`config.mk`:
```
export PLATFORM = asap7
export DESIGN_NAME = button_debouncer
export DESIGN_NICKNAME = d
export VERILOG_FILES = /design/src/rtl/button_pkg.sv /design/src/rtl/sync_2ff.sv /design/src/rtl/button_debouncer.sv
export SDC_FILE = /design/constraint.sdc
export NUM_CORES = 1
export LEC_CHECK = 0
export ABC_CLOCK_PERIOD_IN_PS = 965
export BUFFER_PORTS_ARGS = -buffer_cell BUFx2_ASAP7_75t_R
export CORE_UTILIZATION = 35
export CORNER = WC
export CTS_BUF_LIST = BUFx8_ASAP7_75t_R
export CTS_CLUSTER_SIZE = 12
export DETAILED_ROUTE_END_ITERATION = 8
export SLEW_MARGIN = 20
export SYNTH_ARGS = -nofsm -noshare
export SYNTH_HDL_FRONTEND = slang
export SYNTH_SLANG_ARGS = --single-unit
```
`constraint.sdc`:
```
# times in ps, capacitances in fF
create_clock -name clk -period 965 [get_ports clk]
set_input_delay 144.75 -clock clk [delete_from_list [all_inputs] [get_ports clk]]
set_output_delay 144.75 -clock clk [all_outputs]
set_load 2 [all_outputs]
```
`src/rtl/button_pkg.sv`:
```
// Shared button/LED definitions: debouncer state encoding and the button and LED level constants.
// Imported by the debouncer here and by the LED FSM downstream.
package button_pkg;

    typedef enum logic [1:0] {
        RELEASED      = 2'd0,
        CHECK_PRESS   = 2'd1,
        PRESSED       = 2'd2,
        CHECK_RELEASE = 2'd3
    } btn_state_t;

    localparam logic BTN_PRESSED  = 1'b1;
    localparam logic BTN_RELEASED = 1'b0;

    localparam logic LED_ON  = 1'b1;
    localparam logic LED_OFF = 1'b0;

endpackage

```
`src/rtl/sync_2ff.sv`:
```
// Generic two-flop synchroniser for a single asynchronous pin.
// Two cycles of latency; the reset value is chosen by the caller so the pin reads as idle.
module sync_2ff #(
    parameter logic RESET_VAL = 1'b0
) (
    input  logic clk,
    input  logic reset,
    input  logic d,
    output logic q
);

    logic meta;

    always_ff @(posedge clk or posedge reset) begin
        if (reset) begin
            meta <= RESET_VAL;
            q    <= RESET_VAL;
        end else begin
            meta <= d;
            q    <= meta;
        end
    end

endmodule

```
`src/rtl/button_debouncer.sv`:
```
// Push-button conditioner: synchronise, debounce with a stable-count FSM, emit level plus press/release/long-press pulses.
// A stable change reaches btn_level DEBOUNCE_CYCLES+2 edges after first being sampled.
module button_debouncer
    import button_pkg::*;
#(
    parameter int unsigned DEBOUNCE_CYCLES   = 50000,
    parameter int unsigned LONG_PRESS_CYCLES = 50000000,
    parameter bit          BTN_ACTIVE_HIGH   = 1'b1
) (
    input  logic clk,
    input  logic reset,
    input  logic btn_raw,
    output logic btn_level,
    output logic press_pulse,
    output logic release_pulse,
    output logic long_press
);

    localparam int DBC_W  = $clog2(DEBOUNCE_CYCLES + 1);
    localparam int HOLD_W = (LONG_PRESS_CYCLES == 0) ? 1 : $clog2(LONG_PRESS_CYCLES + 1);

    localparam logic [DBC_W-1:0]  DBC_DONE  = DBC_W'(DEBOUNCE_CYCLES);
    localparam logic [HOLD_W-1:0] HOLD_MAX  = HOLD_W'(LONG_PRESS_CYCLES);
    localparam logic [HOLD_W-1:0] HOLD_FIRE = (LONG_PRESS_CYCLES == 0) ? '0 : HOLD_W'(LONG_PRESS_CYCLES - 1);
    localparam bit                LP_EN     = (LONG_PRESS_CYCLES != 0);

    logic              btn_norm;
    logic              sync_q;
    btn_state_t        state;
    logic [DBC_W-1:0]  dbc;
    logic [HOLD_W-1:0] hold;
    logic              holding;
    logic              release_accept;

    // Normalise polarity ahead of the synchroniser so everything downstream sees 1 = pressed.
    assign btn_norm = BTN_ACTIVE_HIGH ? btn_raw : ~btn_raw;

    sync_2ff #(
        .RESET_VAL (BTN_RELEASED)
    ) u_sync (
        .clk   (clk),
        .reset (reset),
        .d     (btn_norm),
        .q     (sync_q)
    );

    assign holding        = (state == PRESSED) || (state == CHECK_RELEASE);
    assign release_accept = (state == CHECK_RELEASE) && (sync_q == BTN_RELEASED) && (dbc == DBC_DONE);

    always_ff @(posedge clk or posedge reset) begin
        if (reset) begin
            state         <= RELEASED;
            dbc           <= '0;
            hold          <= '0;
            btn_level     <= BTN_RELEASED;
            press_pulse   <= 1'b0;
            release_pulse <= 1'b0;
            long_press    <= 1'b0;
        end else begin
            press_pulse   <= 1'b0;
            release_pulse <= 1'b0;
            long_press    <= 1'b0;

            // Hold time keeps running through a release check; the threshold is crossed once per press
            // because the counter saturates at LONG_PRESS_CYCLES. A release wins a same-cycle tie.
            if (holding) begin
                if (hold != HOLD_MAX) begin
                    hold <= hold + 1'b1;
                end
                if (LP_EN && (hold == HOLD_FIRE) && !release_accept) begin
                    long_press <= 1'b1;
                end
            end

            case (state)
                RELEASED: begin
                    if (sync_q == BTN_PRESSED) begin
                        state <= CHECK_PRESS;
                        dbc   <= DBC_W'(1);
                    end
                end
                CHECK_PRESS: begin
                    if (sync_q == BTN_RELEASED) begin
                        state <= RELEASED;
                        dbc   <= '0;
                    end else if (dbc == DBC_DONE) begin
                        state       <= PRESSED;
                        btn_level   <= BTN_PRESSED;
                        press_pulse <= 1'b1;
                        hold        <= '0;
                    end else begin
                        dbc <= dbc + 1'b1;
                    end
                end
                PRESSED: begin
                    if (sync_q == BTN_RELEASED) begin
                        state <= CHECK_RELEASE;
                        dbc   <= DBC_W'(1);
                    end
                end
                CHECK_RELEASE: begin
                    if (sync_q == BTN_PRESSED) begin
                        state <= PRESSED;
                        dbc   <= '0;
                    end else if (dbc == DBC_DONE) begin
                        state         <= RELEASED;
                        btn_level     <= BTN_RELEASED;
                        release_pulse <= 1'b1;
                    end else begin
                        dbc <= dbc + 1'b1;
                    end
                end
                default: begin
                    state <= RELEASED;
                    dbc   <= '0;
                end
            endcase
        end
    end

endmodule
```
==> results of run 1 <==
-- cells in the mapped netlist (4+ instances only) --
library cell / number
AOI211x1_ASAP7_75t_R: 4
OAI21x1_ASAP7_75t_R: 15
XOR2x2_ASAP7_75t_R: 7
OR3x1_ASAP7_75t_R: 16
NAND2x1_ASAP7_75t_R: 11
AND3x1_ASAP7_75t_R: 29
AND4x1_ASAP7_75t_R: 5
OR4x1_ASAP7_75t_R: 14
OR2x2_ASAP7_75t_R: 6
DFFASRHQNx1_ASAP7_75t_R: 50
BUFx2_ASAP7_75t_R: 6
OR5x1_ASAP7_75t_R: 5
XNOR2x2_ASAP7_75t_R: 8
AND2x2_ASAP7_75t_R: 12
INVx1_ASAP7_75t_R: 24
NOR2x1_ASAP7_75t_R: 7
-- per-layer routing --
metal  global-route usage  vias to the layer above
M3                0.09394                       64
M2                 0.1199                     1317
M6                      0                        0
M5                0.01897                        0
M7                      0                        -
M4                0.01516                        8
M1                      -                      885
-- metrics by stage --
| step | hold slack [ps] | instances | power (W) |
|---|---|---|---|
| 3_5_place_dp | 70.79 | 360 | 0.00003414 |
| 6_report | 69.48 | 370 | 0.00006593 |
| 5_1_grt | 69.97 | 370 | 0.00006864 |
| 2_1_floorplan | 67.23 | 286 | 0.00003354 |
| 3_3_place_gp | 69.06 | 360 | 0.00003408 |
| 4_1_cts | 70.76 | 368 | 0.00006623 |
-- final timing paths --
check | cells past startpoint | slack [ps] | to
min | 1 | 69 | u_sync.q
min reg2reg | 1 | 69 | u_sync.q
max in group asynchronous | 4 | 717 | hold[18]
min in group asynchronous | 2 | 95 | u_sync.meta
max | 5 | 394 | hold[15]
max reg2reg | 5 | 394 | hold[15]
-- power by group through the flow --
stage	registers [W]	clock network (W)	logic, W
2_1_floorplan	0.0000292	0	0.00000431
3_3_place_gp	0.0000293	0	0.00000474
3_5_place_dp	0.0000293	0	0.00000480
4_1_cts	0.0000287	0.0000328	0.00000480
5_1_grt	0.0000287	0.0000343	0.00000561
6_report	0.0000287	0.0000321	0.00000522
-- state kept, by name (all words and copies together) (netlist names) --
signal         count
long_press         1
release_pulse      1
u_sync.q           1
dbc               16
u_sync.meta        1
hold              26
btn_level          1
press_pulse        1
state              2
-- cell families after synthesis --
| kind of cell | Yosys count |
|---|---|
| buf+inv | 32 |
| simple gates | 112 |
| compound gates | 27 |
| xor+xnor | 15 |
| other cells | 1 |
| flops | 50 |
-- layout make-up --
class | instances | area, um^2
Fill cell | 503 | 59.25
Sequential cell | 50 | 18.95
Multi-Input combinational cell | 154 | 16.20
Tie cell | 50 | 2.187
Tap cell | 74 | 2.158
Inverter | 24 | 1.064
Clock buffer | 6 | 1.050
Timing Repair Buffer | 10 | 0.9914
Clock inverter | 2 | 0.1021
==> flow_results.xml, run 1 <==
<?xml version="1.0" encoding="UTF-8"?>
<metrics>
  <group name="clock_network">
    <metric name="cts-root-to-sink-buffers" unit="">2</metric>
    <metric name="cts_sinks" unit="">50</metric>
    <metric name="clock_latency" unit="ps">70</metric>
    <metric name="clkTransAtPathRegs" unit="ps">25</metric>
    <metric name="cts_post_setup_buffers_inserted" unit="">0</metric>
    <metric name="clock_tree.root_cell" unit="">BUFx8_ASAP7_75t_R</metric>
    <metric name="cts_htree_levels" unit="">2</metric>
    <metric name="hold_buffers" unit="">0</metric>
    <metric name="cts_resized" unit="">0</metric>
    <metric name="tritoncts" unit="">built</metric>
    <metric name="cts_inserted_buffers" unit="">5</metric>
  </group>
  <group name="logic_synthesis">
    <metric name="netlist.area_leader.share" unit="">0.5126</metric>
    <metric name="synthFlopType" unit="">DFFASRHQNx1_ASAP7_75t_R</metric>
    <metric name="synth_largest_area_cell" unit="">DFFASRHQNx1_ASAP7_75t_R</metric>
    <metric name="yosys.area_share.adder" unit="">0</metric>
    <metric name="yosysSeqAreaShare" unit="">0.5126</metric>
    <metric name="yosys_cell_types" unit="">26</metric>
    <metric name="mean_instance_size_in_the_synthesized_netlist" unit="um^2">0.1560</metric>
    <metric name="synthesized_area_fraction_occupied_by_ao_oa_aoi_and_oai_cells" unit="">0.08833</metric>
    <metric name="count_of_mapped_cells_out_of_synthesis" unit="">237</metric>
    <metric name="yosys_warnings" unit="">1</metric>
    <metric name="main_combinational_cell_family_by_area_after_synthesis" unit="">simple AND/OR/NAND/NOR gates</metric>
    <metric name="netlist_top_cells_area" unit="">DFFASRHQNx1_ASAP7_75t_R 51%, AND3x1_ASAP7_75t_R 6.9%, OAI21x1_ASAP7_75t_R 4.7%, OR4x1_ASAP7_75t_R 3.9%, OR3x1_ASAP7_75t_R 3.8%</metric>
    <metric name="synth_area" unit="um^2">36.98</metric>
    <metric name="synthArstFlopShare" unit="">1.000</metric>
    <metric name="yosys.area_share.simple" unit="">0.2847</metric>
    <metric name="parity_gate_share_of_the_synthesized_area_counting_xor_and_xnor_cells" unit="">0.06506</metric>
    <metric name="ys_ff_latch" unit="">50</metric>
  </group>
  <group name="route">
    <metric name="dr.first_iter.drc_count" unit="">39</metric>
    <metric name="wl_m2" unit="um">253</metric>
    <metric name="route.detailed.drc" unit="">0</metric>
    <metric name="drt-pass1-iter-count" unit="">4</metric>
    <metric name="routed_wire_length_on_m4" unit="um">29</metric>
    <metric name="route.detailed.vias_per_inst" unit="">6.146</metric>
    <metric name="routedWlPerCell" unit="um">1.554</metric>
    <metric name="detailroute.via_count" unit="">2274</metric>
    <metric name="route.m3.wl" unit="um">279</metric>
    <metric name="antenna_left" unit="">0</metric>
    <metric name="totalWireLength" unit="um">575</metric>
    <metric name="top_signal_layer_used" unit="">M5</metric>
  </group>
  <group name="power_and_ir_drop">
    <metric name="cellPowerDensity" unit="mW/mm^2">1544</metric>
    <metric name="max_vdd_drop" unit="mV">0.6940</metric>
    <metric name="power.leakage" unit="nW">412.8</metric>
    <metric name="seq_power_share" unit="">0.435</metric>
    <metric name="switchingPower" unit="W">0.00001920</metric>
    <metric name="p_int" unit="W">0.00004632</metric>
    <metric name="p_comb_frac" unit="">0.079</metric>
    <metric name="clkPwrFrac" unit="">0.486</metric>
    <metric name="sw_frac_of_total" unit="">0.2911</metric>
  </group>
  <group name="status">
    <metric name="run_status" unit="">finished clean</metric>
  </group>
  <group name="setup_path">
    <metric name="worstSetupStartpointType" unit="">flop</metric>
    <metric name="worstPathMaxFanout" unit="">11</metric>
    <metric name="cpMostUsedCell" unit="">OR5x1_ASAP7_75t_R</metric>
    <metric name="crit_required" unit="ps">1006</metric>
    <metric name="cpPeakStageDelay" unit="ps">133</metric>
    <metric name="ordered_cell_list_for_the_critical_path" unit="">OR5x1 &gt; OR4x1 &gt; OR5x1 &gt; XOR2x2 &gt; AND2x4</metric>
    <metric name="critical_path_cell_with_the_highest_stage_delay" unit="">DFFASRHQNx1_ASAP7_75t_R</metric>
    <metric name="worst-endpoint-arrival" unit="ps">612</metric>
    <metric name="timing.rr.start" unit="">state[1]</metric>
    <metric name="worstSetupPathType" unit="">reg2reg</metric>
    <metric name="critical_path.endpoint_type" unit="">flop</metric>
    <metric name="setup_crit_start" unit="">state[1]</metric>
    <metric name="crit_family" unit="">simple AND/OR/NAND/NOR gates</metric>
    <metric name="worst-path-buf-inv" unit="">0</metric>
  </group>
  <group name="min_path">
    <metric name="hp-class" unit="">reg2reg</metric>
    <metric name="holdCritStartpoint" unit="">u_sync.meta</metric>
  </group>
  <group name="finish">
    <metric name="layout-area-overhead-vs-synth" unit="%">15.50</metric>
    <metric name="final_net_count" unit="">298</metric>
    <metric name="mostFrequentLayoutCells" unit="">50 x DFFASRHQNx1_ASAP7_75t_R, 50 x TIEHIx1_ASAP7_75t_R, 29 x AND3x1_ASAP7_75t_R</metric>
    <metric name="utilization" unit="">0.4188</metric>
    <metric name="post-route-cell-area" unit="um^2">42.70</metric>
    <metric name="drive_gt1_frac" unit="">0.1892</metric>
    <metric name="insertedDiodeCount" unit="">0</metric>
  </group>
  <group name="timing">
    <metric name="timing_hold_violations_final" unit="">0</metric>
    <metric name="worst_clock_skew" unit="ps">3.843</metric>
    <metric name="max_freq" unit="MHz">1753</metric>
    <metric name="slew_violations" unit="">0</metric>
    <metric name="timing.final.crit_share" unit="">0.5912</metric>
    <metric name="unrepaired_setup_endpoints_after_global_routing" unit="">no</metric>
    <metric name="setup_ws" unit="ps">394.5</metric>
    <metric name="final_period_minus_worst_setup_slack" unit="ps">570.5</metric>
    <metric name="fin_tns_setup" unit="ps">0</metric>
    <metric name="finalSetupViolations" unit="">0</metric>
    <metric name="tightest_slew" unit="ps">152.3</metric>
    <metric name="timing.max_slew.rel_slack" unit="">0.5242</metric>
  </group>
  <group name="global_route">
    <metric name="first_global_vias" unit="">2116</metric>
    <metric name="grt_pass1_wl" unit="um">990</metric>
    <metric name="global_route.usage.total" unit="">0.05027</metric>
    <metric name="overflow" unit="">0</metric>
    <metric name="grt_max_degree" unit="">36</metric>
  </group>
  <group name="run">
    <metric name="max_cap_viol_count" unit="">0</metric>
  </group>
  <group name="placed_design">
    <metric name="replace_congestion" unit="">0.5259</metric>
    <metric name="port_buffers" unit="">6</metric>
    <metric name="placedInstanceArea" unit="um^2">41.14</metric>
    <metric name="dp_slack" unit="ps">399.7</metric>
    <metric name="hpwl" unit="um">395.9</metric>
  </group>
  <group name="floorplan">
    <metric name="fp.dieArea" unit="um^2">150.7</metric>
    <metric name="die_w" unit="um">12.28</metric>
    <metric name="chipHeight" unit="um">12.28</metric>
    <metric name="floorplan.initialDensity" unit="">0.3626</metric>
    <metric name="core.rowCount" unit="">37</metric>
    <metric name="fp.coreArea" unit="um^2">102.0</metric>
    <metric name="floorplan.io_pins" unit="">7</metric>
  </group>
</metrics>
No activity file was read; power rests on OpenSTA's default activity.
==> run 2: changes to the inputs <==
--- a/config.mk
+++ b/config.mk
@@ -5,7 +5,8 @@
 export SDC_FILE = /design/constraint.sdc
 export NUM_CORES = 1
 export LEC_CHECK = 0
-export ABC_CLOCK_PERIOD_IN_PS = 965
+export ABC_AREA = 1
+export ABC_CLOCK_PERIOD_IN_PS = 540
 export BUFFER_PORTS_ARGS = -buffer_cell BUFx2_ASAP7_75t_R
 export CORE_UTILIZATION = 35
 export CORNER = WC
==> constraint.sdc (replaced) <==
# times in ps, capacitances in fF
create_clock -name clk -period 540 [get_ports clk]
set_input_delay 81 -clock clk [delete_from_list [all_inputs] [get_ports clk]]
set_output_delay 81 -clock clk [all_outputs]
set_load 2 [all_outputs]
==> run 2 against run 1 <==
Net effect: first-iteration DRC count is 2.6% lower; register-to-register slack worse by 310 ps; maximum frequency is 24% higher; flip-flop and latch count stayed put; clock power is 76% higher; critical endpoint is now dbc[13]; count of clock-buffer cells in the layout stayed put; clock skew is 0.99 ps higher.
==> flow_results.xml, run 2 <==
<?xml version="1.0" encoding="UTF-8"?>
<metrics>
  <group name="finish">
    <metric name="drive_gt1_frac" unit="">0.1714</metric>
    <metric name="filler_cell_count" unit="">691</metric>
    <metric name="largest_register_ff_count" unit="">26</metric>
    <metric name="mostFrequentLayoutCells" unit="">56 x NAND2x1_ASAP7_75t_R, 55 x INVx1_ASAP7_75t_R, 50 x DFFASRHQNx1_ASAP7_75t_R, 50 x TIEHIx1_ASAP7_75t_R, 38 x NOR2x1_ASAP7_75t_R</metric>
    <metric name="layout-area-overhead-vs-synth" unit="%">11.12</metric>
    <metric name="register_with_the_most_flip_flops" unit="">hold</metric>
    <metric name="utilization" unit="">0.3996</metric>
    <metric name="multi_input_area" unit="um^2">26.38</metric>
    <metric name="regArea" unit="um^2">18.95</metric>
    <metric name="reg.largest.list" unit="">hold: 26 flops, dbc: 16 flops, state: 2 flops</metric>
    <metric name="insertedDiodeCount" unit="">0</metric>
    <metric name="final_net_count" unit="">424</metric>
    <metric name="mostFrequentLayoutCell" unit="">NAND2x1_ASAP7_75t_R</metric>
  </group>
  <group name="route">
    <metric name="routedWlPerCell" unit="um">1.619</metric>
    <metric name="antenna_left" unit="">0</metric>
    <metric name="top_signal_layer_used" unit="">M5</metric>
    <metric name="totalWireLength" unit="um">819</metric>
    <metric name="wl_m2" unit="um">341</metric>
    <metric name="route.detailed.vias_per_inst" unit="">6.000</metric>
    <metric name="routed_wire_length_on_m4" unit="um">45</metric>
    <metric name="detailroute.via_count" unit="">3036</metric>
    <metric name="drt-pass1-iter-count" unit="">3</metric>
    <metric name="route.detailed.drc" unit="">0</metric>
    <metric name="route.m3.wl" unit="um">421</metric>
    <metric name="dr.first_iter.drc_count" unit="">38</metric>
  </group>
  <group name="clock_network">
    <metric name="cts_inserted_buffers" unit="">5</metric>
    <metric name="cts_resized" unit="">0</metric>
    <metric name="hold_buffers" unit="">0</metric>
    <metric name="clkTransAtPathRegs" unit="ps">24</metric>
    <metric name="cts-root-to-sink-buffers" unit="">2</metric>
    <metric name="cts_htree_levels" unit="">2</metric>
    <metric name="cts_post_setup_buffers_inserted" unit="">0</metric>
    <metric name="cts_sinks" unit="">50</metric>
    <metric name="tritoncts" unit="">built</metric>
    <metric name="clock_tree.root_cell" unit="">BUFx8_ASAP7_75t_R</metric>
    <metric name="clock_latency" unit="ps">71</metric>
  </group>
  <group name="logic_synthesis">
    <metric name="yosys.area_share.adder" unit="">0</metric>
    <metric name="count_of_mapped_cells_out_of_synthesis" unit="">363</metric>
    <metric name="yosys.area_share.simple" unit="">0.4070</metric>
    <metric name="netlist_top_cells_area" unit="">DFFASRHQNx1_ASAP7_75t_R 39%, NAND2x1_ASAP7_75t_R 10%, NOR2x1_ASAP7_75t_R 6.8%, INVx1_ASAP7_75t_R 5.0%, AOI21x1_ASAP7_75t_R 3.8%</metric>
    <metric name="ys_ff_latch" unit="">50</metric>
    <metric name="yosysSeqAreaShare" unit="">0.3856</metric>
    <metric name="synth_largest_area_cell" unit="">DFFASRHQNx1_ASAP7_75t_R</metric>
    <metric name="netlist.area_leader.share" unit="">0.3856</metric>
    <metric name="parity_gate_share_of_the_synthesized_area_counting_xor_and_xnor_cells" unit="">0.01958</metric>
    <metric name="yosys_warnings" unit="">1</metric>
    <metric name="main_combinational_cell_family_by_area_after_synthesis" unit="">simple AND/OR/NAND/NOR gates</metric>
    <metric name="synthArstFlopShare" unit="">1.000</metric>
    <metric name="synthesized_area_fraction_occupied_by_ao_oa_aoi_and_oai_cells" unit="">0.1101</metric>
    <metric name="yosys_cell_types" unit="">36</metric>
    <metric name="synthFlopType" unit="">DFFASRHQNx1_ASAP7_75t_R</metric>
    <metric name="synth_area" unit="um^2">49.15</metric>
    <metric name="mean_instance_size_in_the_synthesized_netlist" unit="um^2">0.1354</metric>
    <metric name="netlist_top_cells_count" unit="">56 x INVx1_ASAP7_75t_R, 56 x NAND2x1_ASAP7_75t_R, 50 x DFFASRHQNx1_ASAP7_75t_R, 38 x NOR2x1_ASAP7_75t_R, 20 x AND3x1_ASAP7_75t_R</metric>
  </group>
  <group name="global_route">
    <metric name="grt_pass1_wl" unit="mm">1.372</metric>
    <metric name="first_global_vias" unit="">2914</metric>
    <metric name="global_route.usage.total" unit="">0.05531</metric>
    <metric name="overflow" unit="">0</metric>
    <metric name="grt_max_degree" unit="">36</metric>
  </group>
  <group name="setup_path">
    <metric name="worstSetupPathType" unit="">reg2reg</metric>
    <metric name="critical_path.endpoint_type" unit="">flop</metric>
    <metric name="worst-endpoint-arrival" unit="ps">501</metric>
    <metric name="crit_required" unit="ps">583</metric>
    <metric name="worstSetupStartpointType" unit="">flop</metric>
    <metric name="worstPathMaxFanout" unit="">7</metric>
  </group>
  <group name="power_and_ir_drop">
    <metric name="max_vdd_drop" unit="mV">1.416</metric>
    <metric name="cellPowerDensity" unit="mW/mm^2">2155</metric>
    <metric name="power.leakage" unit="nW">541.3</metric>
  </group>
  <group name="placed_design">
    <metric name="dp_slack" unit="ps">79.99</metric>
    <metric name="replace_congestion" unit="">0.5304</metric>
    <metric name="hpwl" unit="um">636.5</metric>
    <metric name="port_buffers" unit="">6</metric>
  </group>
  <group name="floorplan">
    <metric name="chipHeight" unit="um">13.85</metric>
    <metric name="floorplan.io_pins" unit="">7</metric>
    <metric name="fp.dieArea" unit="um^2">191.8</metric>
    <metric name="die_w" unit="um">13.85</metric>
    <metric name="fp.coreArea" unit="um^2">136.7</metric>
    <metric name="core.rowCount" unit="">43</metric>
    <metric name="floorplan.initialDensity" unit="">0.3596</metric>
  </group>
  <group name="run">
    <metric name="max_cap_viol_count" unit="">0</metric>
  </group>
  <group name="timing">
    <metric name="tightest_slew" unit="ps">163.1</metric>
    <metric name="unrepaired_setup_endpoints_after_global_routing" unit="">no</metric>
    <metric name="slew_violations" unit="">0</metric>
    <metric name="max_freq" unit="MHz">2180</metric>
    <metric name="hold-worst-slack" unit="ps">11.64</metric>
    <metric name="fin_tns_setup" unit="ps">0</metric>
    <metric name="timing_hold_violations_final" unit="">0</metric>
    <metric name="final_period_minus_worst_setup_slack" unit="ps">458.7</metric>
    <metric name="finalSetupViolations" unit="">0</metric>
    <metric name="timing.max_slew.rel_slack" unit="">0.4903</metric>
    <metric name="setup_ws" unit="ps">81.29</metric>
    <metric name="worst_clock_skew" unit="ps">4.837</metric>
    <metric name="timing.final.crit_share" unit="">0.8495</metric>
  </group>
  <group name="min_path">
    <metric name="hp-class" unit="">in2reg</metric>
  </group>
  <group name="status">
    <metric name="run_status" unit="">finished clean</metric>
  </group>
</metrics>
[run 2: cell types whose count changed in the layout (fill, tap and decap cells not counted), sizes merged, moves of 9 or more]
cell,delta
INV,+34
NOR2,+39
AOI21,+14
NAND3,+11
NOR3,+9
AND3,-9
NAND2,+53
OR4,-12
[run 2: cell families after synthesis]
| logic type | after synthesis |
|---|---|
| simple gates | 192 |
| compound gates | 47 |
| xor+xnor | 6 |
| other cells | 1 |
| buf+inv | 67 |
| flops | 50 |
[run 2: metrics by stage]
step	instance area, um^2	instances	total power (W)
floorplan	51.29	412	0.00006099
global placement	53.57	500	0.00006241
detailed placement	53.57	500	0.00006247
CTS	54.62	506	0.0001194
global route	54.62	506	0.0001225
finish	54.62	506	0.0001177
[run 2: cell type report]
| class | instances | area share |
|---|---|---|
| tap | 86 | 0.04592 |
| multi-input combinational | 245 | 0.4829 |
| timing repair buffer | 9 | 0.01228 |
| sequential | 50 | 0.3470 |
| clock buffer | 6 | 0.01922 |
| tie | 50 | 0.04004 |
| inverter | 60 | 0.05259 |
[run 2: final timing paths]
check | startpoint | endpoint | cells past startpoint | slack [ps]
min reg2reg | u_sync.meta | u_sync.q | 1 | 69
min | btn_raw | u_sync.meta | 1 | 12
max | state[1] | dbc[13] | 6 | 81
min in group asynchronous | reset | dbc[12] | 2 | 33
max reg2reg | state[1] | dbc[13] | 6 | 81
max in group asynchronous | reset | hold[2] | 3 | 359
[run 2: layer usage]
metal	vias up	global-route usage
M2	1735	0.1244
M6	0	0
M7	-	0
M3	84	0.1152
M4	7	0.01682
M5	0	0.01263
M1	1210	-
[run 2: power by group]
| part | switching [W] | internal, W |
|---|---|---|
| Clock | 0.0000269 | 0.0000296 |
| Sequential | 0.00000129 | 0.0000494 |
| Combinational | 0.00000741 | 0.00000263 |
[run 2: worst max-delay path, stage by stage (launching register included)]
cell and delay, ps:
DFFASRHQNx1_ASAP7_75t_R 146, NAND2x2_ASAP7_75t_R 73, NAND3x2_ASAP7_75t_R 55, NAND3x2_ASAP7_75t_R 48, NOR3x1_ASAP7_75t_R 47, AND2x4_ASAP7_75t_R 45
NOR2x2_ASAP7_75t_R 14
